The PDK used here is ASAP7 with modified .lib files: the timing, capacitance and power values were changed, while the .lef, .gds and wire RC files are unchanged. All results below are for the modified .lib, and differ from what the original PDK gives.

File: config.mk
export PLATFORM = asap7
export DESIGN_NAME = step_dir_decoder
export DESIGN_NICKNAME = d
export VERILOG_FILES = /design/src/rtl/step_dir_decoder.sv
export SDC_FILE = /design/constraint.sdc
export NUM_CORES = 1
export LEC_CHECK = 0
export BUFFER_PORTS_ARGS = -buffer_cell BUFx4_ASAP7_75t_R
export CAP_MARGIN = 30
export CORE_MARGIN = 2.5
export CORE_UTILIZATION = 55
export CORNER = WC
export DETAILED_ROUTE_END_ITERATION = 10
export PLACE_DENSITY = 0.77
export SYNTH_ARGS = -nofsm -noshare
export SYNTH_HDL_FRONTEND = slang
export SYNTH_SLANG_ARGS = --single-unit
export WC_NLDM_LIB_FILES = /design/modified/asap7sc7p5t_AO_RVT_SS_nldm_211120.lib /design/modified/asap7sc7p5t_INVBUF_RVT_SS_nldm_220122.lib /design/modified/asap7sc7p5t_OA_RVT_SS_nldm_211120.lib /design/modified/asap7sc7p5t_SIMPLE_RVT_SS_nldm_211120.lib /design/modified/asap7sc7p5t_SEQ_RVT_SS_nldm_220123.lib
File: constraint.sdc
# times in ps, capacitances in fF
create_clock -name clk -period 1570 [get_ports clk]
set_clock_uncertainty 5 [all_clocks]
set_input_delay 314 -clock clk [delete_from_list [all_inputs] [get_ports clk]]
set_output_delay 314 -clock clk [all_outputs]
set_load 3 [all_outputs]
File: src/rtl/step_dir_decoder.sv
// Receive-side STEP/DIR decoder: synchronizes an external step/dir pair, tracks a 24-bit wrapping position,
// measures step period and flags DIR setup violations. Define STEP_DIR_GLITCH_FILTER_EN to enable the STEP pulse-width filter.
module step_dir_decoder #(
    parameter int MIN_PULSE    = 50,
    parameter int DIR_SETUP    = 8,
    parameter int IDLE_TIMEOUT = 2_000_000
) (
    input  logic        clk,
    input  logic        reset,
    input  logic        step_in,
    input  logic        dir_in,
    input  logic        pos_load,
    input  logic [23:0] pos_value,
    input  logic        clear_err,
    output logic [23:0] position,
    output logic        step_stb,
    output logic [23:0] step_period,
    output logic        period_valid,
    output logic        moving,
    output logic [7:0]  glitch_count,
    output logic        dir_err
);

    localparam int AGE_W = (DIR_SETUP < 1) ? 1 : $clog2(DIR_SETUP + 1);
    localparam logic [AGE_W-1:0] AGE_MAX = AGE_W'(DIR_SETUP);
    localparam logic [23:0] TIMEOUT = 24'(IDLE_TIMEOUT);

`ifdef STEP_DIR_GLITCH_FILTER_EN
    localparam int HI_W = (MIN_PULSE < 2) ? 1 : $clog2(MIN_PULSE + 1);
    localparam logic [HI_W-1:0] HI_LAST = HI_W'(MIN_PULSE - 1);

    typedef enum logic [1:0] {
        IDLE     = 2'd0,
        QUAL     = 2'd1,
        WAIT_LOW = 2'd2
    } state_t;

    logic [HI_W-1:0] hi_cnt, hi_nxt;
    logic            glitch;
`else
    typedef enum logic [1:0] {
        IDLE     = 2'd0,
        WAIT_LOW = 2'd2
    } state_t;
`endif

    state_t state, state_nxt;

    logic             step_s1, step_s, step_prev;
    logic             dir_s1, dir_s, dir_prev;
    logic [1:0]       fill;
    logic             armed;
    logic             rise;
    logic             dir_lat;
    logic             step_dir;
    logic [AGE_W-1:0] dir_age_q, dir_age;
    logic             dir_viol;
    logic             accept;
    logic [23:0]      per_cnt;
    logic             have_first;

    // Edges are only trusted once the synchronizer has refilled after reset and STEP has been
    // seen low, so a pulse held across reset is never counted.
    always_ff @(posedge clk) begin
        if (reset) begin
            step_s1   <= 1'b0;
            step_s    <= 1'b0;
            step_prev <= 1'b0;
            dir_s1    <= 1'b0;
            dir_s     <= 1'b0;
            dir_prev  <= 1'b0;
            fill      <= 2'd0;
            armed     <= 1'b0;
        end else begin
            step_s1   <= step_in;
            step_s    <= step_s1;
            step_prev <= step_s;
            dir_s1    <= dir_in;
            dir_s     <= dir_s1;
            dir_prev  <= dir_s;
            if (fill != 2'd2) fill <= fill + 2'd1;
            if (fill == 2'd2 && !step_s) armed <= 1'b1;
        end
    end

    assign rise     = step_s & ~step_prev & armed;
    assign dir_age  = (dir_s != dir_prev) ? '0 : dir_age_q;
    assign dir_viol = rise && (dir_age < AGE_MAX);
    assign step_dir = rise ? dir_s : dir_lat;

    always_comb begin
        state_nxt = state;
        accept    = 1'b0;
`ifdef STEP_DIR_GLITCH_FILTER_EN
        hi_nxt    = hi_cnt;
        glitch    = 1'b0;
`endif
        case (state)
            IDLE: begin
                if (rise) begin
`ifdef STEP_DIR_GLITCH_FILTER_EN
                    if (MIN_PULSE <= 1) begin
                        accept    = 1'b1;
                        state_nxt = WAIT_LOW;
                    end else begin
                        hi_nxt    = HI_W'(1);
                        state_nxt = QUAL;
                    end
`else
                    accept    = 1'b1;
                    state_nxt = WAIT_LOW;
`endif
                end
            end
`ifdef STEP_DIR_GLITCH_FILTER_EN
            QUAL: begin
                if (!step_s) begin
                    glitch    = 1'b1;
                    state_nxt = IDLE;
                end else if (hi_cnt == HI_LAST) begin
                    accept    = 1'b1;
                    state_nxt = WAIT_LOW;
                end else begin
                    hi_nxt = hi_cnt + HI_W'(1);
                end
            end
`endif
            WAIT_LOW: begin
                if (!step_s) state_nxt = IDLE;
            end
            default: state_nxt = IDLE;
        endcase
    end

    always_ff @(posedge clk) begin
        if (reset) begin
            state        <= IDLE;
            dir_lat      <= 1'b0;
            dir_age_q    <= '0;
            position     <= 24'd0;
            step_stb     <= 1'b0;
            step_period  <= 24'd0;
            period_valid <= 1'b0;
            moving       <= 1'b0;
            per_cnt      <= 24'd0;
            have_first   <= 1'b0;
            dir_err      <= 1'b0;
        end else begin
            state    <= state_nxt;
            step_stb <= accept;
            if (rise) dir_lat <= dir_s;
            dir_age_q <= (dir_age < AGE_MAX) ? dir_age + AGE_W'(1) : AGE_MAX;

            if (pos_load)    position <= pos_value;
            else if (accept) position <= step_dir ? position - 24'd1 : position + 24'd1;

            if (accept)                per_cnt <= 24'd1;
            else if (per_cnt != '1)    per_cnt <= per_cnt + 24'd1;

            // The first accept after reset or an idle timeout only starts the period counter.
            if (accept) begin
                moving     <= 1'b1;
                have_first <= 1'b1;
                if (have_first) begin
                    step_period  <= per_cnt;
                    period_valid <= 1'b1;
                end
            end else if (per_cnt >= TIMEOUT) begin
                moving       <= 1'b0;
                period_valid <= 1'b0;
                have_first   <= 1'b0;
            end

            if (dir_viol)       dir_err <= 1'b1;
            else if (clear_err) dir_err <= 1'b0;
        end
    end

`ifdef STEP_DIR_GLITCH_FILTER_EN
    always_ff @(posedge clk) begin
        if (reset) begin
            hi_cnt       <= '0;
            glitch_count <= 8'd0;
        end else begin
            hi_cnt <= hi_nxt;
            if (glitch) begin
                if (clear_err)                  glitch_count <= 8'd1;
                else if (glitch_count != 8'hFF) glitch_count <= glitch_count + 8'd1;
            end else if (clear_err) begin
                glitch_count <= 8'd0;
            end
        end
    end
`else
    assign glitch_count = 8'd0;
`endif

endmodule

File: asap7_excerpts/config.mk
# Excerpt of asap7/config.mk
# A value set with ?= is a default, which the design's own settings replace.
export DONT_USE_CELLS          = *x1p*_ASAP7* *xp*_ASAP7*
export DONT_USE_CELLS          += SDF* ICG*
export IO_PLACER_H             ?= M4
export IO_PLACER_V             ?= M5
export PLACE_DENSITY ?= 0.60
export MIN_ROUTING_LAYER       ?= M2
export MIN_CLK_ROUTING_LAYER   ?= M4
export MAX_ROUTING_LAYER       ?= M7
File: asap7_excerpts/tech.lef
# Excerpt of asap7/lef/asap7_tech_1x_201209.lef
LAYER M2
  TYPE ROUTING ;
  DIRECTION HORIZONTAL ;
  WIDTH 0.018 ;
  PITCH 0.045 0.036 ;
END M2
LAYER M3
  TYPE ROUTING ;
  DIRECTION VERTICAL ;
  PITCH 0.036 ;
  WIDTH 0.018 ;
END M3
LAYER M4
  TYPE ROUTING ;
  DIRECTION HORIZONTAL ;
  PITCH 0.048 ;
  WIDTH 0.024 ;
END M4
LAYER M5
  TYPE ROUTING ;
  DIRECTION VERTICAL ;
  PITCH 0.048 ;
  WIDTH 0.024 ;
END M5
LAYER M6
  TYPE ROUTING ;
  DIRECTION HORIZONTAL ;
  PITCH 0.064 ;
  WIDTH 0.032 ;
END M6
LAYER M7
  TYPE ROUTING ;
  DIRECTION VERTICAL ;
  PITCH 0.064 ;
  WIDTH 0.032 ;
  TYPE ROUTING ;
  DIRECTION VERTICAL ;
END M7
# Excerpt of asap7/lef/asap7sc7p5t_28_R_1x_220121a.lef
SITE asap7sc7p5t
  CLASS CORE ;
  SIZE 0.054 BY 0.270 ;
END asap7sc7p5t
File: asap7_excerpts/setRC.tcl
# Excerpt of asap7/setRC.tcl
# Resistance in kohm and capacitance in fF, per um of wire. Final timing uses extracted values instead.
set_layer_rc -layer M2 -resistance 4.62311E-02 -capacitance 1.84542E-01
set_layer_rc -layer M3 -resistance 3.63251E-02 -capacitance 1.53955E-01
set_layer_rc -layer M4 -resistance 2.03083E-02 -capacitance 1.89434E-01
set_layer_rc -layer M5 -resistance 1.93005E-02 -capacitance 1.71593E-01
set_layer_rc -layer M6 -resistance 1.18619E-02 -capacitance 1.76146E-01
set_layer_rc -layer M7 -resistance 1.25311E-02 -capacitance 1.47030E-01
set_wire_rc -signal -resistance 3.23151E-02 -capacitance 1.73323E-01
set_wire_rc -clock -resistance 5.13971E-02 -capacitance 1.44549E-01
File: asap7_excerpts/modified/cells.lib
/* modified .lib: these are not the original PDK's values */
/* An excerpt, not the whole library; the values are the modified ones that the flow read. It holds,
   for a selection of cell families, the type with the most instances after synthesis of the first
   run. It also covers part of the worst setup path after synthesis of the first run. Some of that
   path's arcs have their delay table, with only the index points near the path's slews and loads.
   Of an arc's conditions, only those that set its delay on the path are kept. The other tables are
   samples, cut to their first index points. All files have the units and conditions of the first.
   Everything else is left out. */
/* /design/modified/asap7sc7p5t_AO_RVT_SS_nldm_211120.lib (modified) */
library (asap7sc7p5t_AO_RVT_SS_nldm_211120) {
  delay_model : table_lookup;
  capacitive_load_unit (1,ff);
  leakage_power_unit : "1pW";
  time_unit : "1ps";
  voltage_unit : "1V";
  input_threshold_pct_fall : 50;
  input_threshold_pct_rise : 50;
  nom_voltage : 0.63;
  output_threshold_pct_fall : 50;
  output_threshold_pct_rise : 50;
  slew_lower_threshold_pct_fall : 10;
  slew_lower_threshold_pct_rise : 10;
  slew_upper_threshold_pct_fall : 90;
  slew_upper_threshold_pct_rise : 90;
  lu_table_template (delay_template_7x7_x1) {
    variable_1 : input_net_transition;
    variable_2 : total_output_net_capacitance;
  }
  cell (AO21x1_ASAP7_75t_R) {
    area : 0.08748;
    leakage_power () {
      value : 1914.68;
    }
    pin (Y) {
      direction : output;
      function : "(A1 * A2) + (B)";
      timing () {
        related_pin : "A1";
        timing_sense : positive_unate;
        timing_type : combinational;
        cell_rise (delay_template_7x7_x1) {
          index_1 ("5, 10, 20");
          index_2 ("0.72, 1.44");
          values ( \
            "19.6243, 23.8002", \
            "20.6286, 24.807", \
            "22.5709, 26.722" \
          );
        }
      }
    }
    pin (A1) {
      direction : input;
      capacitance : 0.576247;
      rise_capacitance : 0.576247;
      fall_capacitance : 0.567907;
    }
    pin (A2) {
      direction : input;
      capacitance : 0.591642;
      rise_capacitance : 0.591376;
      fall_capacitance : 0.591642;
    }
    pin (B) {
      direction : input;
      capacitance : 0.592638;
      rise_capacitance : 0.588382;
      fall_capacitance : 0.592638;
    }
  }
}
/* /design/modified/asap7sc7p5t_INVBUF_RVT_SS_nldm_220122.lib (modified) */
library (asap7sc7p5t_INVBUF_RVT_SS_nldm_211120) {
  lu_table_template (delay_template_7x7_x1) {
    variable_1 : input_net_transition;
    variable_2 : total_output_net_capacitance;
  }
  power_lut_template (power_template_7x7_x1) {
    variable_1 : input_transition_time;
    variable_2 : total_output_net_capacitance;
  }
  cell (BUFx2_ASAP7_75t_R) {
    area : 0.0729;
    leakage_power () {
      value : 1546.44;
    }
    pin (Y) {
      direction : output;
      function : "A";
      timing () {
        related_pin : "A";
        timing_sense : positive_unate;
        timing_type : combinational;
        cell_rise (delay_template_7x7_x1) {
          index_1 ("10, 20, 40, 80, 160");
          index_2 ("2.88, 5.76, 11.52, 23.04");
          values ( \
            "24.3517, 31.7138, 46.1619, 74.566", \
            "27.0812, 34.5267, 48.9181, 77.4089", \
            "32.3368, 39.7893, 54.1161, 82.6141", \
            "40.2991, 47.8492, 62.277, 90.6814", \
            "51.3642, 58.9718, 73.4865, 101.885" \
          );
        }
      }
      internal_power () {
        related_pin : "A";
        rise_power (power_template_7x7_x1) {
          index_1 ("5, 10, 20");
          index_2 ("1.44, 2.88");
          values ( \
            "0.134195, 0.140308", \
            "0.13234, 0.138248", \
            "0.128258, 0.133264" \
          );
        }
      }
    }
    pin (A) {
      direction : input;
      capacitance : 0.440655;
      rise_capacitance : 0.440655;
      fall_capacitance : 0.440546;
    }
  }
  cell (INVx1_ASAP7_75t_R) {
    area : 0.04374;
    leakage_power () {
      value : 643.514;
    }
    pin (Y) {
      direction : output;
      function : "!A";
      timing () {
        related_pin : "A";
        timing_sense : negative_unate;
        timing_type : combinational;
        cell_rise (delay_template_7x7_x1) {
          index_1 ("5, 10, 20, 40, 80");
          index_2 ("0.72, 1.44, 2.88, 5.76");
          values ( \
            "8.34627, 12.2836, 20.0581, 35.5441", \
            "9.83262, 13.7971, 21.5805, 37.0445", \
            "12.7764, 16.8242, 24.6251, 40.0709", \
            "16.9409, 22.534, 31.0009, 46.4913", \
            "22.4531, 30.2413, 41.9362, 59.2523" \
          );
        }
      }
    }
    pin (A) {
      direction : input;
      capacitance : 0.538252;
      rise_capacitance : 0.538252;
      fall_capacitance : 0.537644;
    }
  }
}
/* /design/modified/asap7sc7p5t_OA_RVT_SS_nldm_211120.lib (modified) */
library (asap7sc7p5t_OA_RVT_SS_nldm_211120) {
  lu_table_template (delay_template_7x7_x1) {
    variable_1 : input_net_transition;
    variable_2 : total_output_net_capacitance;
  }
  cell (OA211x2_ASAP7_75t_R) {
    area : 0.11664;
    leakage_power () {
      value : 2828.35;
    }
    pin (Y) {
      direction : output;
      function : "(A1 * B * C) + (A2 * B * C)";
    }
    pin (A1) {
      direction : input;
      capacitance : 0.420842;
      rise_capacitance : 0.41855;
      fall_capacitance : 0.420842;
    }
    pin (A2) {
      direction : input;
      capacitance : 0.447705;
      rise_capacitance : 0.447705;
      fall_capacitance : 0.447286;
    }
    pin (B) {
      direction : input;
      capacitance : 0.339396;
      rise_capacitance : 0.339396;
      fall_capacitance : 0.33474;
    }
    pin (C) {
      direction : input;
      capacitance : 0.348895;
      rise_capacitance : 0.348895;
      fall_capacitance : 0.34249;
    }
  }
  cell (OA21x2_ASAP7_75t_R) {
    area : 0.10206;
    pin (Y) {
      direction : output;
      function : "(A1 * B) + (A2 * B)";
      timing () {
        related_pin : "A2";
        timing_sense : positive_unate;
        timing_type : combinational;
        cell_fall (delay_template_7x7_x1) {
          index_1 ("5, 10, 20, 40");
          index_2 ("1.44, 2.88");
          values ( \
            "35.2636, 40.3932", \
            "36.3862, 41.5215", \
            "39.0398, 44.18", \
            "45.0557, 50.1701" \
          );
        }
      }
    }
    pin (A1) {
      direction : input;
      capacitance : 0.477095;
      rise_capacitance : 0.472748;
      fall_capacitance : 0.477095;
    }
    pin (A2) {
      direction : input;
      capacitance : 0.504919;
      rise_capacitance : 0.504919;
      fall_capacitance : 0.504195;
    }
    pin (B) {
      direction : input;
      capacitance : 0.494395;
      rise_capacitance : 0.494395;
      fall_capacitance : 0.488759;
    }
  }
}
/* /design/modified/asap7sc7p5t_SIMPLE_RVT_SS_nldm_211120.lib (modified) */
library (asap7sc7p5t_SIMPLE_RVT_SS_nldm_211120) {
  lu_table_template (delay_template_7x7_x1) {
    variable_1 : input_net_transition;
    variable_2 : total_output_net_capacitance;
  }
  power_lut_template (power_template_7x7_x1) {
    variable_1 : input_transition_time;
    variable_2 : total_output_net_capacitance;
  }
  cell (AND3x1_ASAP7_75t_R) {
    area : 0.08748;
    leakage_power () {
      value : 1372.1;
    }
    pin (Y) {
      direction : output;
      function : "(A * B * C)";
      timing () {
        related_pin : "A";
        timing_sense : positive_unate;
        timing_type : combinational;
        cell_rise (delay_template_7x7_x1) {
          index_1 ("5, 10");
          index_2 ("0.72, 1.44, 2.88");
          values ( \
            "31.7157, 37.4853, 47.4946", \
            "32.9129, 38.6485, 48.6864" \
          );
        }
      }
    }
    pin (A) {
      direction : input;
      capacitance : 0.603535;
      rise_capacitance : 0.601751;
      fall_capacitance : 0.603535;
    }
    pin (B) {
      direction : input;
      capacitance : 0.562246;
      rise_capacitance : 0.562246;
      fall_capacitance : 0.552182;
    }
    pin (C) {
      direction : input;
      capacitance : 0.561377;
      rise_capacitance : 0.561377;
      fall_capacitance : 0.549369;
    }
  }
  cell (FAx1_ASAP7_75t_R) {
    area : 0.20412;
    leakage_power () {
      value : 2385.48;
    }
    pin (CON) {
      direction : output;
      function : "(!A * !B) + (!A * !CI) + (!B * !CI)";
      timing () {
        related_pin : "CI";
        timing_sense : negative_unate;
        timing_type : combinational;
        when : "(A * !B)";
        cell_fall (delay_template_7x7_x1) {
          index_1 ("40, 80, 160");
          index_2 ("0.72, 1.44, 2.88");
          values ( \
            "40.5503, 48.9709, 65.1014", \
            "53.6138, 64.5894, 83.2895", \
            "70.7718, 86.3766, 111.275" \
          );
        }
      }
    }
    pin (SN) {
      direction : output;
      function : "(A * B * !CI) + (A * !B * CI) + (!A * B * CI) + (!A * !B * !CI)";
    }
    pin (A) {
      direction : input;
      capacitance : 1.54691;
      rise_capacitance : 1.54691;
      fall_capacitance : 1.54387;
    }
    pin (B) {
      direction : input;
      capacitance : 1.69259;
      rise_capacitance : 1.69165;
      fall_capacitance : 1.69259;
    }
    pin (CI) {
      direction : input;
      capacitance : 1.28441;
      rise_capacitance : 1.28018;
      fall_capacitance : 1.28441;
    }
  }
  cell (NAND2x1_ASAP7_75t_R) {
    area : 0.08748;
    leakage_power () {
      value : 1356.47;
    }
    pin (Y) {
      direction : output;
      function : "(!A) + (!B)";
      timing () {
        related_pin : "A";
        timing_sense : negative_unate;
        timing_type : combinational;
        cell_fall (delay_template_7x7_x1) {
          index_1 ("10, 20, 40, 80");
          index_2 ("0.72, 1.44, 2.88");
          values ( \
            "9.02415, 11.4439, 16.2122", \
            "11.012, 13.5797, 18.3799", \
            "13.7447, 16.8221, 22.282", \
            "17.4943, 21.5594, 28.2608" \
          );
        }
      }
      internal_power () {
        related_pin : "B";
        rise_power (power_template_7x7_x1) {
          index_1 ("5, 10, 20");
          index_2 ("0.72, 1.44");
          values ( \
            "0.176511, 0.182032", \
            "0.169261, 0.176174", \
            "0.163632, 0.167361" \
          );
        }
      }
    }
    pin (A) {
      direction : input;
      capacitance : 0.91565;
      rise_capacitance : 0.91565;
      fall_capacitance : 0.883496;
    }
    pin (B) {
      direction : input;
      capacitance : 0.9152;
      rise_capacitance : 0.915108;
      fall_capacitance : 0.9152;
    }
  }
  cell (NOR2x1_ASAP7_75t_R) {
    area : 0.08748;
    leakage_power () {
      value : 2123.47;
    }
    pin (Y) {
      direction : output;
      function : "(!A * !B)";
      timing () {
        related_pin : "A";
        timing_sense : negative_unate;
        timing_type : combinational;
        cell_rise (delay_template_7x7_x1) {
          index_1 ("5, 10, 20");
          index_2 ("0.72, 1.44");
          values ( \
            "14.7814, 19.7105", \
            "16.5114, 21.4771", \
            "19.5063, 24.5091" \
          );
        }
      }
    }
    pin (A) {
      direction : input;
      capacitance : 0.940205;
      rise_capacitance : 0.913092;
      fall_capacitance : 0.940205;
    }
    pin (B) {
      direction : input;
      capacitance : 0.955654;
      rise_capacitance : 0.955654;
      fall_capacitance : 0.953931;
    }
  }
  cell (OR3x1_ASAP7_75t_R) {
    area : 0.08748;
    leakage_power () {
      value : 1790.59;
    }
    pin (Y) {
      direction : output;
      function : "(A) + (B) + (C)";
    }
    pin (A) {
      direction : input;
      capacitance : 0.516228;
      rise_capacitance : 0.516228;
      fall_capacitance : 0.515533;
    }
    pin (B) {
      direction : input;
      capacitance : 0.480249;
      rise_capacitance : 0.47405;
      fall_capacitance : 0.480249;
    }
    pin (C) {
      direction : input;
      capacitance : 0.480739;
      rise_capacitance : 0.472341;
      fall_capacitance : 0.480739;
    }
  }
  cell (OR4x1_ASAP7_75t_R) {
    area : 0.10206;
    pin (Y) {
      direction : output;
      function : "(A) + (B) + (C) + (D)";
      timing () {
        related_pin : "C";
        timing_sense : positive_unate;
        timing_type : combinational;
        cell_fall (delay_template_7x7_x1) {
          index_1 ("20, 40");
          index_2 ("1.44, 2.88");
          values ( \
            "70.2082, 81.1146", \
            "73.9366, 84.8559" \
          );
        }
      }
    }
    pin (A) {
      direction : input;
      capacitance : 0.520749;
      rise_capacitance : 0.520749;
      fall_capacitance : 0.5181;
    }
    pin (B) {
      direction : input;
      capacitance : 0.479287;
      rise_capacitance : 0.473272;
      fall_capacitance : 0.479287;
    }
    pin (C) {
      direction : input;
      capacitance : 0.475502;
      rise_capacitance : 0.46807;
      fall_capacitance : 0.475502;
    }
    pin (D) {
      direction : input;
      capacitance : 0.493449;
      rise_capacitance : 0.484374;
      fall_capacitance : 0.493449;
    }
  }
  cell (TIELOx1_ASAP7_75t_R) {
    area : 0.04374;
    leakage_power () {
      value : 1.51943;
    }
    pin (L) {
      direction : output;
      function : "0";
    }
  }
  cell (XNOR2x1_ASAP7_75t_R) {
    area : 0.17496;
    pin (Y) {
      direction : output;
      function : "(A * B) + (!A * !B)";
      timing () {
        related_pin : "A";
        timing_sense : positive_unate;
        timing_type : combinational;
        when : "B";
        cell_fall (delay_template_7x7_x1) {
          index_1 ("10, 20");
          index_2 ("0.72, 1.44");
          values ( \
            "29.4243, 32.9959", \
            "32.9074, 36.545" \
          );
        }
      }
    }
    pin (A) {
      direction : input;
      capacitance : 1.22593;
      rise_capacitance : 1.21541;
      fall_capacitance : 1.22593;
    }
    pin (B) {
      direction : input;
      capacitance : 1.23369;
      rise_capacitance : 1.22862;
      fall_capacitance : 1.23369;
    }
  }
  cell (XNOR2x2_ASAP7_75t_R) {
    area : 0.16038;
    leakage_power () {
      value : 2886.36;
    }
    pin (Y) {
      direction : output;
      function : "(A * B) + (!A * !B)";
    }
    pin (A) {
      direction : input;
      capacitance : 0.793928;
      rise_capacitance : 0.793212;
      fall_capacitance : 0.793928;
    }
    pin (B) {
      direction : input;
      capacitance : 0.755736;
      rise_capacitance : 0.755736;
      fall_capacitance : 0.68081;
    }
  }
}
/* /design/modified/asap7sc7p5t_SEQ_RVT_SS_nldm_220123.lib (modified) */
library (asap7sc7p5t_SEQ_RVT_SS_nldm_220123) {
  lu_table_template (delay_template_7x7) {
    variable_1 : input_net_transition;
    variable_2 : total_output_net_capacitance;
  }
  power_lut_template (passive_power_template_7x1) {
    variable_1 : input_transition_time;
  }
  cell (DFFHQNx1_ASAP7_75t_R) {
    area : 0.2916;
    leakage_power () {
      value : 3179.72;
    }
    pin (QN) {
      direction : output;
      function : "IQN";
      timing () {
        related_pin : "CLK";
        timing_sense : non_unate;
        timing_type : rising_edge;
        cell_fall (delay_template_7x7) {
          index_1 ("5, 10");
          index_2 ("1.44, 2.88");
          values ( \
            "63.3462, 74.0701", \
            "64.8293, 75.5639" \
          );
        }
      }
    }
    pin (CLK) {
      direction : input;
      capacitance : 0.330512;
      rise_capacitance : 0.33046;
      fall_capacitance : 0.330512;
      internal_power () {
        when : "(!D * !QN)";
        fall_power (passive_power_template_7x1) {
          index_1 ("5, 10, 20");
          values ( \
            "0.473867, 0.471659, 0.467357" \
          );
        }
      }
    }
    pin (D) {
      direction : input;
      capacitance : 0.388297;
      rise_capacitance : 0.388297;
      fall_capacitance : 0.383806;
    }
    ff (IQN,IQNN) {
      clocked_on : "CLK";
      next_state : "!D";
    }
  }
}
Results with the modified .lib:
Word-level counts from Yosys, hierarchy flattened:

Cells that the tools add are included.

* register bits: 92
* word-level logic and storage cells: 71

* eq/ne operators: 8
* $lt $le $gt $ge: 2
* mux-type cells: 19
* bitwise logic cells: 4
* reductions and logical operators: 13
* $add $sub $neg: 5

Operators with widths (count)
* $mux W24: 3
* $add A24 B1 Y24 const B: 2
* $ge A24 B21 Y1 const B: 1
* $ne A24 B24 Y1 const B: 1
* $sub A24 B1 Y24 const B: 1
* $mux W1: 11
* $mux W4: 2
* $reduce_bool A2 Y1: 4
* $ne A2 B2 Y1 const B: 3
* $reduce_and A2 Y1: 3
* $add A4 B1 Y4 const B: 1
* $eq A2 B2 Y1 const B: 2
* $lt A4 B4 Y1 const B: 1
* $mux W2: 2
* $pmux W2 S2: 1
* $reduce_or A2 Y1: 2
* $add A2 B1 Y2 const B: 1
* $and A1 B1 Y1: 2
* $logic_and A1 B1 Y1: 2
* $logic_not A2 Y1: 1
* $ne A2 B1 Y1 const B: 1
* $not A1 Y1: 2
* $logic_not A1 Y1: 1
* $ne A1 B1 Y1: 1

Longest topological paths before layout:

Gate-level depths: netlist of the first run.

* word-level depth: 7
* mapped depth: 17

Least setup slack after synthesis of the first run:

No wires, ideal clock.

* path kind: reg2reg
* start point: register step_prev
* end point: register position[22]
* cell stages (with the launch flop): 17
* period minus slack after synthesis: 749.1 ps
* library setup time: 24.6 ps
* setup slack: 820.9 ps
* data arrival time: 719.4 ps
* required time: 1540.4 ps
* cells stage by stage: DFFHQNx1 -> INVx1 -> OR4x1 -> BUFx2 -> NAND2x1 -> INVx1 -> BUFx2 -> BUFx2 -> FAx1 -> OR4x1 -> OR4x1 -> OA21x2 -> OA21x2 -> OR5x1 -> OA21x2 -> XNOR2x1 -> OAI21x1

* cells in the longest elaborated chain, start to end: 7
* elaborated cells on any way between the ends: 10
* those cells by class: mux (6); bitwise (3); reduce/logical (1)

RTL lines
* start: declaration: RTL line 49 `logic step_s1, step_s, step_prev;`
* start signal: assignment: RTL line 77 `step_prev <= step_s;`
* $not A1 Y1: RTL line 86 `assign rise = step_s & ~step_prev & armed;`
* $and A1 B1 Y1 (2 in a row): RTL line 86
* $mux W1
* named net step_dir: RTL line 55 `logic step_dir;`
* $mux W24 (2 in a row): RTL line 155 `else if (accept) position <= step_dir ? position - 24'd1 : position + 24'd1;`
* $mux W24: RTL line 154 `if (pos_load) position <= pos_value;`
* end signal: assignment: RTL line 154
* end signal: assignment: RTL line 155
* end: declaration: RTL line 15 `output logic [23:0] position,`

The timed path passes the listed nets, and every way through them passes these cells. The select of a mux whose other input is x is not followed.
A chain may end at the register's enable or synchronous reset.

Worst setup path in the final report of the first run:

* start point: register step_prev
* end point: register position[18]

* cells in the longest elaborated chain, start to end: 7
* elaborated cells on any way between the ends: 10
* those cells by class: mux (6); bitwise (3); reduce/logical (1)

RTL lines (RTL line)
* $not A1 Y1 (*): 86
* $and A1 B1 Y1 (*) (2 in a row): 86
* $mux W1
* $mux W24 (2 in a row): 155
* $mux W24: 154

Every way passes the cells marked *; elsewhere a longest branch is shown, timed or not. The select of a mux whose other input is x is not followed.

Use of the excerpt's cells after synthesis of the first run:

Cells by type
* DFFHQNx1: count 91, area of all instances 26.536 um^2
* BUFx2: count 89, area of all instances 6.488 um^2
* INVx1: count 77, area of all instances 3.368 um^2
* NAND2x1: count 62, area of all instances 5.424 um^2
* OR3x1: count 45, area of all instances 3.937 um^2
* AND3x1: count 37, area of all instances 3.237 um^2
* OA211x2: count 36, area of all instances 4.199 um^2
* OA21x2: count 30, area of all instances 3.062 um^2
* AO21x1: count 29, area of all instances 2.537 um^2
* NOR2x1: count 23, area of all instances 2.012 um^2
* XNOR2x2: count 22, area of all instances 3.528 um^2
* OR4x1: count 15, area of all instances 1.531 um^2
* FAx1: count 1, area of all instances 0.204 um^2
* XNOR2x1: count 1, area of all instances 0.175 um^2
* TIELOx1: count 1, area of all instances 0.044 um^2
* other types (26): count 140, area of all instances 17.102 um^2
* total: count 699, area of all instances 83.383 um^2

Cell delays on the worst setup path before layout of the first run:

No wires, ideal clock.

* path kind: reg2reg
* clock arrival at the launching flip-flop: 0.0 ps

Arcs
* DFFHQNx1: timing arc CLK -> QN, edge in and out rise -> fall, input slew 0.0 ps, fanout 4, load 2.70 fF, cell delay 71.2 ps, arrival at the output 71.2 ps
* INVx1: timing arc A -> Y, edge in and out fall -> rise, input slew 43.6 ps, fanout 3, load 1.73 fF, cell delay 25.0 ps, arrival at the output 96.2 ps
* OR4x1: timing arc C -> Y, edge in and out rise -> rise, input slew 30.2 ps, fanout 1, load 0.44 fF, cell delay 29.6 ps, arrival at the output 125.9 ps
* BUFx2: timing arc A -> Y, edge in and out rise -> rise, input slew 14.7 ps, fanout 8, load 4.81 fF, cell delay 30.6 ps, arrival at the output 156.5 ps
* NAND2x1: timing arc A -> Y, edge in and out rise -> fall, input slew 30.6 ps, fanout 3, load 1.42 fF, cell delay 15.2 ps, arrival at the output 171.7 ps
* INVx1: timing arc A -> Y, edge in and out fall -> rise, input slew 17.1 ps, fanout 7, load 3.59 fF, cell delay 27.6 ps, arrival at the output 199.3 ps
* BUFx2: timing arc A -> Y, edge in and out rise -> rise, input slew 46.0 ps, fanout 10, load 5.40 fF, cell delay 40.1 ps, arrival at the output 239.3 ps
* BUFx2: timing arc A -> Y, edge in and out rise -> rise, input slew 34.1 ps, fanout 10, load 7.14 fF, cell delay 41.7 ps, arrival at the output 281.0 ps
* FAx1: timing arc CI -> CON, edge in and out rise -> fall, input slew 43.2 ps, fanout 5, load 2.75 fF, cell delay 65.1 ps, arrival at the output 346.1 ps
* OR4x1: timing arc D -> Y, edge in and out fall -> fall, input slew 98.9 ps, fanout 2, load 0.96 fF, cell delay 77.9 ps, arrival at the output 424.0 ps
* OR4x1: timing arc C -> Y, edge in and out fall -> fall, input slew 28.3 ps, fanout 4, load 2.21 fF, cell delay 77.6 ps, arrival at the output 501.6 ps
* OA21x2: timing arc B -> Y, edge in and out fall -> fall, input slew 41.0 ps, fanout 1, load 0.50 fF, cell delay 33.6 ps, arrival at the output 535.2 ps
* OA21x2: timing arc A2 -> Y, edge in and out fall -> fall, input slew 13.3 ps, fanout 1, load 0.41 fF, cell delay 33.6 ps, arrival at the output 568.7 ps
* OR5x1: timing arc C -> Y, edge in and out fall -> fall, input slew 12.4 ps, fanout 1, load 0.49 fF, cell delay 71.8 ps, arrival at the output 640.5 ps
* OA21x2: timing arc B -> Y, edge in and out fall -> fall, input slew 25.4 ps, fanout 1, load 1.23 fF, cell delay 30.6 ps, arrival at the output 671.2 ps
* XNOR2x1: timing arc A -> Y, edge in and out fall -> fall, input slew 16.4 ps, fanout 1, load 0.81 fF, cell delay 32.1 ps, arrival at the output 703.3 ps
* OAI21x1: timing arc A2 -> Y, edge in and out fall -> rise, input slew 19.6 ps, fanout 1, load 0.39 fF, cell delay 16.2 ps, arrival at the output 719.4 ps

* data arrival time: 719.4 ps
* required time: 1540.4 ps
* setup slack: 820.9 ps

Results with the modified .lib:
==> impl_metrics.tcl, run 1 <==
set metrics [dict create \
    status "completed" \
    start_util_pct 57.3 \
    max_freq_ghz 1.25 \
    synth-seq-area-share_pct 31.8 \
    grt_max_degree 54 \
    max_stage_delay_ps 101 \
    gp_congestion 0.607 \
    crit_fanout 30 \
    wl_m3_um 920 \
    worst_r2r_endpoint "position[18]" \
    multiInputGateArea_sq_um 46.4 \
    drive_gt1_share_pct 35.6 \
    coreArea_sq_um 146 \
    final_cells 801 \
    synth_top_cell_area_share_pct 31.8 \
    fin_tns_setup_ps 0 \
    dr_total_vias 5992 \
    worstMarginPinSlew_ps 233 \
    min_period_over_period_pct 51.0 \
    rr_startpoint "step_prev" \
    powerDensity_nw_per_um2 1260 \
    firstDrtPassIters 4 \
    async_flop_share_pct 0 \
    endpoint_kind "flop" \
    drc 0 \
    gr-total-overflow 0 \
    synth_area_per_cell_sq_um 0.119 \
    wl_um 1820 \
    fin_crit_ps 801 \
    die_x_um 17.3 \
    regToRegSetupSlack_ps 769 \
    clkTransAtPathRegs_ps 26 \
    place_hpwl_um 1350 \
    drv_slew 0 \
    crit_slowest_cell "OR4x1" \
    cts_resized 0 \
    die_h_um 17.3 \
    critPathKind "flop to flop" \
    ant_nets 0 \
    max-slew-margin-rel_pct 27.2 \
    fill_cells 829 \
    cts_max_level 3 \
    grt_pass1_wl_um 2870 \
    dr.first_iter.drc_count 145 \
    arrival_ps 848 \
    rsz0062_at_grt "false" \
    cts_setup_buffers 0 \
    power.leakage_nw 1280 \
    synth-seq-cells 91 \
    ios 90 \
    cts_hold_buffers 0 \
    port_buffers 81 \
    root_buffer "BUFx4" \
    m2_length_um 617 \
    grtUsageTotal_pct 7.20 \
    critPathMostFrequentCell "INVx1" \
    setup_viol 0 \
    yosysMostFrequentCell "DFFHQNx1" \
    hold_end "dir_s" \
    final_nets 739 \
    cts_tree "done" \
    ys_warn_count 1 \
    rr_worst_depth 13 \
    clock_sinks 91 \
    syn_to_final_growth_pct 7.43 \
    hold_violations 0 \
    crit_path_start_kind "flop" \
    cts_buffers 9 \
    wl_m4_um 175 \
    n_antenna_cell 0 \
    path_cells "INVx1 > OR4x1 > NAND2x1 > BUFx3 > INVx1 > FAx1 > AND3x1 > AND4x1 > OA31x2 > OR5x1 > AND2x2 > XNOR2x2 > OAI21x1" \
    cap_violations 0 \
    synthCells 699 \
    regArea_sq_um 26.5 \
    yosysTopAreaCell "DFFHQNx1" \
    synth_area_sq_um 83.4 \
    synth_ff_type "DFFHQNx1" \
    min_from "dir_s1" \
    viasPerCell 7.48 \
    crit_required_ps 1617 \
    fp-row-count 44 \
    wl_per_cell_um 2.27 \
    hp-class "flop to flop" \
    ys_types 41 \
    clk_latency_ps 70 \
    dp_cells 785 \
    die-area_sq_um 300 \
    synthTopCellsByArea "DFFHQNx1, BUFx2, NAND2x1" \
    whs_path_depth 1 \
    clk_path_buf_depth 2 \
    grt_pass1_vias 5751 \
    synth_commonest_cells "DFFHQNx1, BUFx2, INVx1, NAND2x1, OR3x1" \
    ir_drop_uv 557 \
]
[sequential cells by signal, summed over array words and instances, names as in the netlist, 2 cells and up]
name / count
step_period: 24
per_cnt: 24
position: 24
dir_age_q: 4
fill: 2
[stage by stage]
stage / power (W) / hold slack, ps / setup slack [ps] / area (sq um) / utilization (%)
2_1_floorplan: 0.0000811 / 55.7 / 821 / 83.7 / -
4_1_cts: 0.000113 / 59.9 / 785 / 89.6 / 61.5
3_5_place_dp: 0.0000847 / 58.9 / 785 / 87.8 / 60.3
5_1_grt: 0.000116 / 63.1 / 743 / 89.6 / 61.5
3_3_place_gp: 0.0000845 / 59.2 / 808 / 87.8 / 60.3
6_report: 0.000113 / 58.9 / 769 / 89.6 / 61.5
[layout make-up]
cell class                      count  area share [%]
Clock buffer                       13            1.69
Tie cell                            8           0.391
Timing Repair Buffer               84            9.52
Inverter                           77            3.78
Multi-Input combinational cell    437            51.8
Clock inverter                      3           0.342
Sequential cell                    91            29.6
Tap cell                           88            2.86
[report_power, final]
group	leakage [nW]	internal [W]	switching, W
combinational	1010	0.0000105	0.00000937
clock	25.9	0.0000144	0.0000158
sequential	241	0.0000588	0.00000290
[layout by cell type (no fill, tap or decap), types with 4 or more instances in the layout]
cell | Yosys | final
XNOR2x2 | 22 | 22
AND2x2 | 24 | 24
AOI21x1 | 5 | 5
OAI21x1 | 12 | 12
NOR2x1 | 23 | 23
AND5x1 | 8 | 8
OA22x2 | 6 | 6
BUFx4 | 0 | 90
TIELOx1 | 1 | 8
XOR2x2 | 6 | 6
OR5x1 | 10 | 10
DFFHQNx1 | 91 | 91
NAND2x1 | 62 | 62
OR3x1 | 45 | 45
AND3x1 | 37 | 37
OA211x2 | 36 | 36
AO21x1 | 29 | 29
OR2x2 | 16 | 16
OR4x1 | 15 | 15
AOI211x1 | 4 | 4
INVx1 | 77 | 76
OA21x2 | 30 | 30
AND4x1 | 18 | 18
[critical path: cells and delay by family (launching register included)]
kind | cells | cell delay, ps
xor+xnor | 1 | 55
fa+ha+maj | 1 | 92
buf+inv | 3 | 115
simple gates | 6 | 345
compound gates | 2 | 79
flops | 1 | 81
[kinds of logic (layout without fill, tap and decap cells)]
family | count (synthesis) | in the layout | share of synthesized area, %
AOI/OAI and AO/OA | 137 | 137 | 19.3
xor gates and xnor gates | 31 | 31 | 6.02
adders and majority gates | 1 | 1 | 0.245
buffers and inverters | 170 | 177 | 12.5
DFF | 91 | 91 | 31.8
other | 1 | 8 | 0.0525
and+or+nand+nor | 268 | 268 | 30.1
[worst max path at each step]
stage          startpoint           end  slack (ps)  cells past startpoint
3_3_place_gp    step_prev  position[18]         808                     13
3_5_place_dp    step_prev  position[18]         785                     13
6_report        step_prev  position[18]         769                     13
5_1_grt         step_prev  position[18]         743                     13
4_1_cts         step_prev  position[18]         785                     13
2_1_floorplan   step_prev  position[22]         821                     16
[layer usage]
layer  part of all wire, %  track usage (%)
M7                       0                0
M5                     5.6             2.73
M3                      51             15.2
M2                      34             13.9
M6                    0.11                0
M4                     9.6             2.99
No activity file was read; power rests on OpenSTA's default activity.
==> inputs of run 2 (changes only) <==
Clock period 1570 ps to 741 ps, I/O delays scaled along.
Results with the modified .lib:
==> run 2 against run 1 <==
  * Via count is 1.6% higher
  * Worst setup slack lost 740 ps
  * First-iteration DRC count increased by 30%
  * Critical path type unchanged
  * Critical endpoint unchanged
  * Routed wire length shrank 0.99%
  * Global-route usage is 0.16 points lower
  * Register-to-register slack worse by 740 ps
  * Maximum frequency up 13%
  * Largest power group unchanged
  * Total power is 110% higher
  * Largest cell class unchanged
  * Final cell count is 0.25% higher
==> impl_metrics.tcl, run 2 (synthesis gave the netlist of run 1 again) <==
set metrics [dict create \
    status "completed" \
    crit_fanout 8 \
    dp_slack_ps 41.2 \
    die-area_sq_um 300 \
    crit_required_ps 788 \
    finalPower_w 0.000239 \
    cts_hold_buffers 0 \
    place_hpwl_um 1340 \
    start_util_pct 57.3 \
    coreArea_sq_um 146 \
    crit_path_start_kind "flop" \
    cts_max_level 3 \
    n_antenna_cell 0 \
    top_regs "per_cnt: 24 flops, position: 24 flops, step_period: 24 flops" \
    cts_tree "done" \
    final_cell_mix "DFFHQNx1, BUFx4, INVx1" \
    wl_um 1800 \
    cts_buffers 9 \
    final_nets 741 \
    power.leakage_nw 1280 \
    min_period_over_period_pct 95.6 \
    fin_crit_ps 708 \
    cts_resized 0 \
    root_buffer "BUFx4" \
    whs_path_depth 1 \
    drive_gt1_share_pct 35.8 \
    cap_violations 0 \
    ios 90 \
    rr_worst_depth 13 \
    port_buffers 81 \
    clock_sinks 91 \
    fill_cells 803 \
    switchingPower_w 0.0000625 \
    firstDrtPassIters 4 \
    die_h_um 17.3 \
    whs_ps 52.9 \
    rsz0062_at_grt "false" \
    p_int_w 0.000176 \
    viasPerCell 7.58 \
    hp-class "flop to flop" \
    die_x_um 17.3 \
    gp_congestion 0.589 \
    grtUsageTotal_pct 7.05 \
    wl_per_cell_um 2.24 \
    endpoint_kind "flop" \
    drv_slew 0 \
    hold_violations 0 \
    clk_path_buf_depth 2 \
    rr_startpoint "step_prev" \
    min_from "step_s1" \
    grt_max_degree 50 \
    dr.first_iter.drc_count 189 \
    clkTransAtPathRegs_ps 29 \
    clockPowerShare_pct 27.3 \
    max_freq_ghz 1.41 \
    worstMarginPinSlew_ps 176 \
    power_frac_seq_pct 54.7 \
    syn_to_final_growth_pct 7.90 \
    max-slew-margin-rel_pct 44.9 \
    critPathKind "flop to flop" \
    worst_r2r_endpoint "position[18]" \
    drc 0 \
    fp-row-count 44 \
    clk_latency_ps 71 \
    grt_pass1_wl_um 2790 \
    cts_setup_buffers 0 \
    comb_power_share_pct 18.0 \
    fin_tns_setup_ps 0 \
    ir_drop_uv 1220 \
    arrival_ps 756 \
    gr-total-overflow 0 \
    dr_total_vias 6087 \
    regToRegSetupSlack_ps 33 \
    final_common_cell "DFFHQNx1" \
    hold_end "step_s" \
    grt_pass1_vias 5595 \
    fin_ws_ps 32.6 \
    swShare_pct 26.1 \
    ant_nets 0 \
    powerDensity_nw_per_um2 2660 \
    setup_viol 0 \
]
run 2: worst max path at each step:
stage / startpoint / to / slack, ps
3_5_place_dp: step_prev / position[18] / 41
4_1_cts: step_prev / position[18] / 39
5_1_grt: step_prev / position[18] / 15
6_report: step_prev / position[18] / 33
3_3_place_gp: step_prev / position[18] / 55
2_1_floorplan: step_prev / position[22] / 3
run 2: layout make-up:
type	instances	area [sq um]	area share, %
clock buffer	11	1.30	1.44
inverter	77	3.38	3.76
sequential	91	26.5	29.5
tie	8	0.350	0.389
timing repair buffer	86	8.70	9.67
multi-input combinational	437	46.4	51.6
tap	88	2.57	2.85
clock inverter	5	0.744	0.826
run 2: power by group through the flow:
stage / sequential [W] / combinational, W / clock [W]
2_1_floorplan: 0.000132 / 0.0000390 / 0
3_3_place_gp: 0.000135 / 0.0000426 / 0
3_5_place_dp: 0.000135 / 0.0000429 / 0
4_1_cts: 0.000131 / 0.0000430 / 0.0000658
5_1_grt: 0.000131 / 0.0000449 / 0.0000697
6_report: 0.000131 / 0.0000431 / 0.0000653
run 2: stage by stage:
step / cell area, sq um / utilization, % / cells
floorplan: 83.7 / - / 706
detailed placement: 87.9 / 60.4 / 787
CTS: 90.0 / 61.8 / 803
global route: 90.0 / 61.8 / 803
global placement: 87.9 / 60.4 / 787
finish: 90.0 / 61.8 / 803
run 2: routing by layer:
metal / global-route usage (%) / vias to the layer above / share of wire, % / wire length [um]
M1: - / 2354 / - / -
M2: 14.0 / 3268 / 35 / 626
M3: 14.9 / 392 / 51 / 915
M4: 2.55 / 71 / 9.4 / 170
M5: 2.57 / 2 / 4.8 / 87
M6: 0 / 0 / 0 / 0
M7: 0 / - / 0 / 0
run 2: worst max-delay path: stages, from the launching register on:
cell and delay (ps):
DFFHQNx1 83, INVx1 26, OR4x1 64, BUFx3 31, NAND2x1 18, INVx1 18
FAx1 89, AND3x1 70, AND4x1 87, OA31x2 65, OR5x1 34, AND2x2 30
XNOR2x2 55, OAI21x1 16
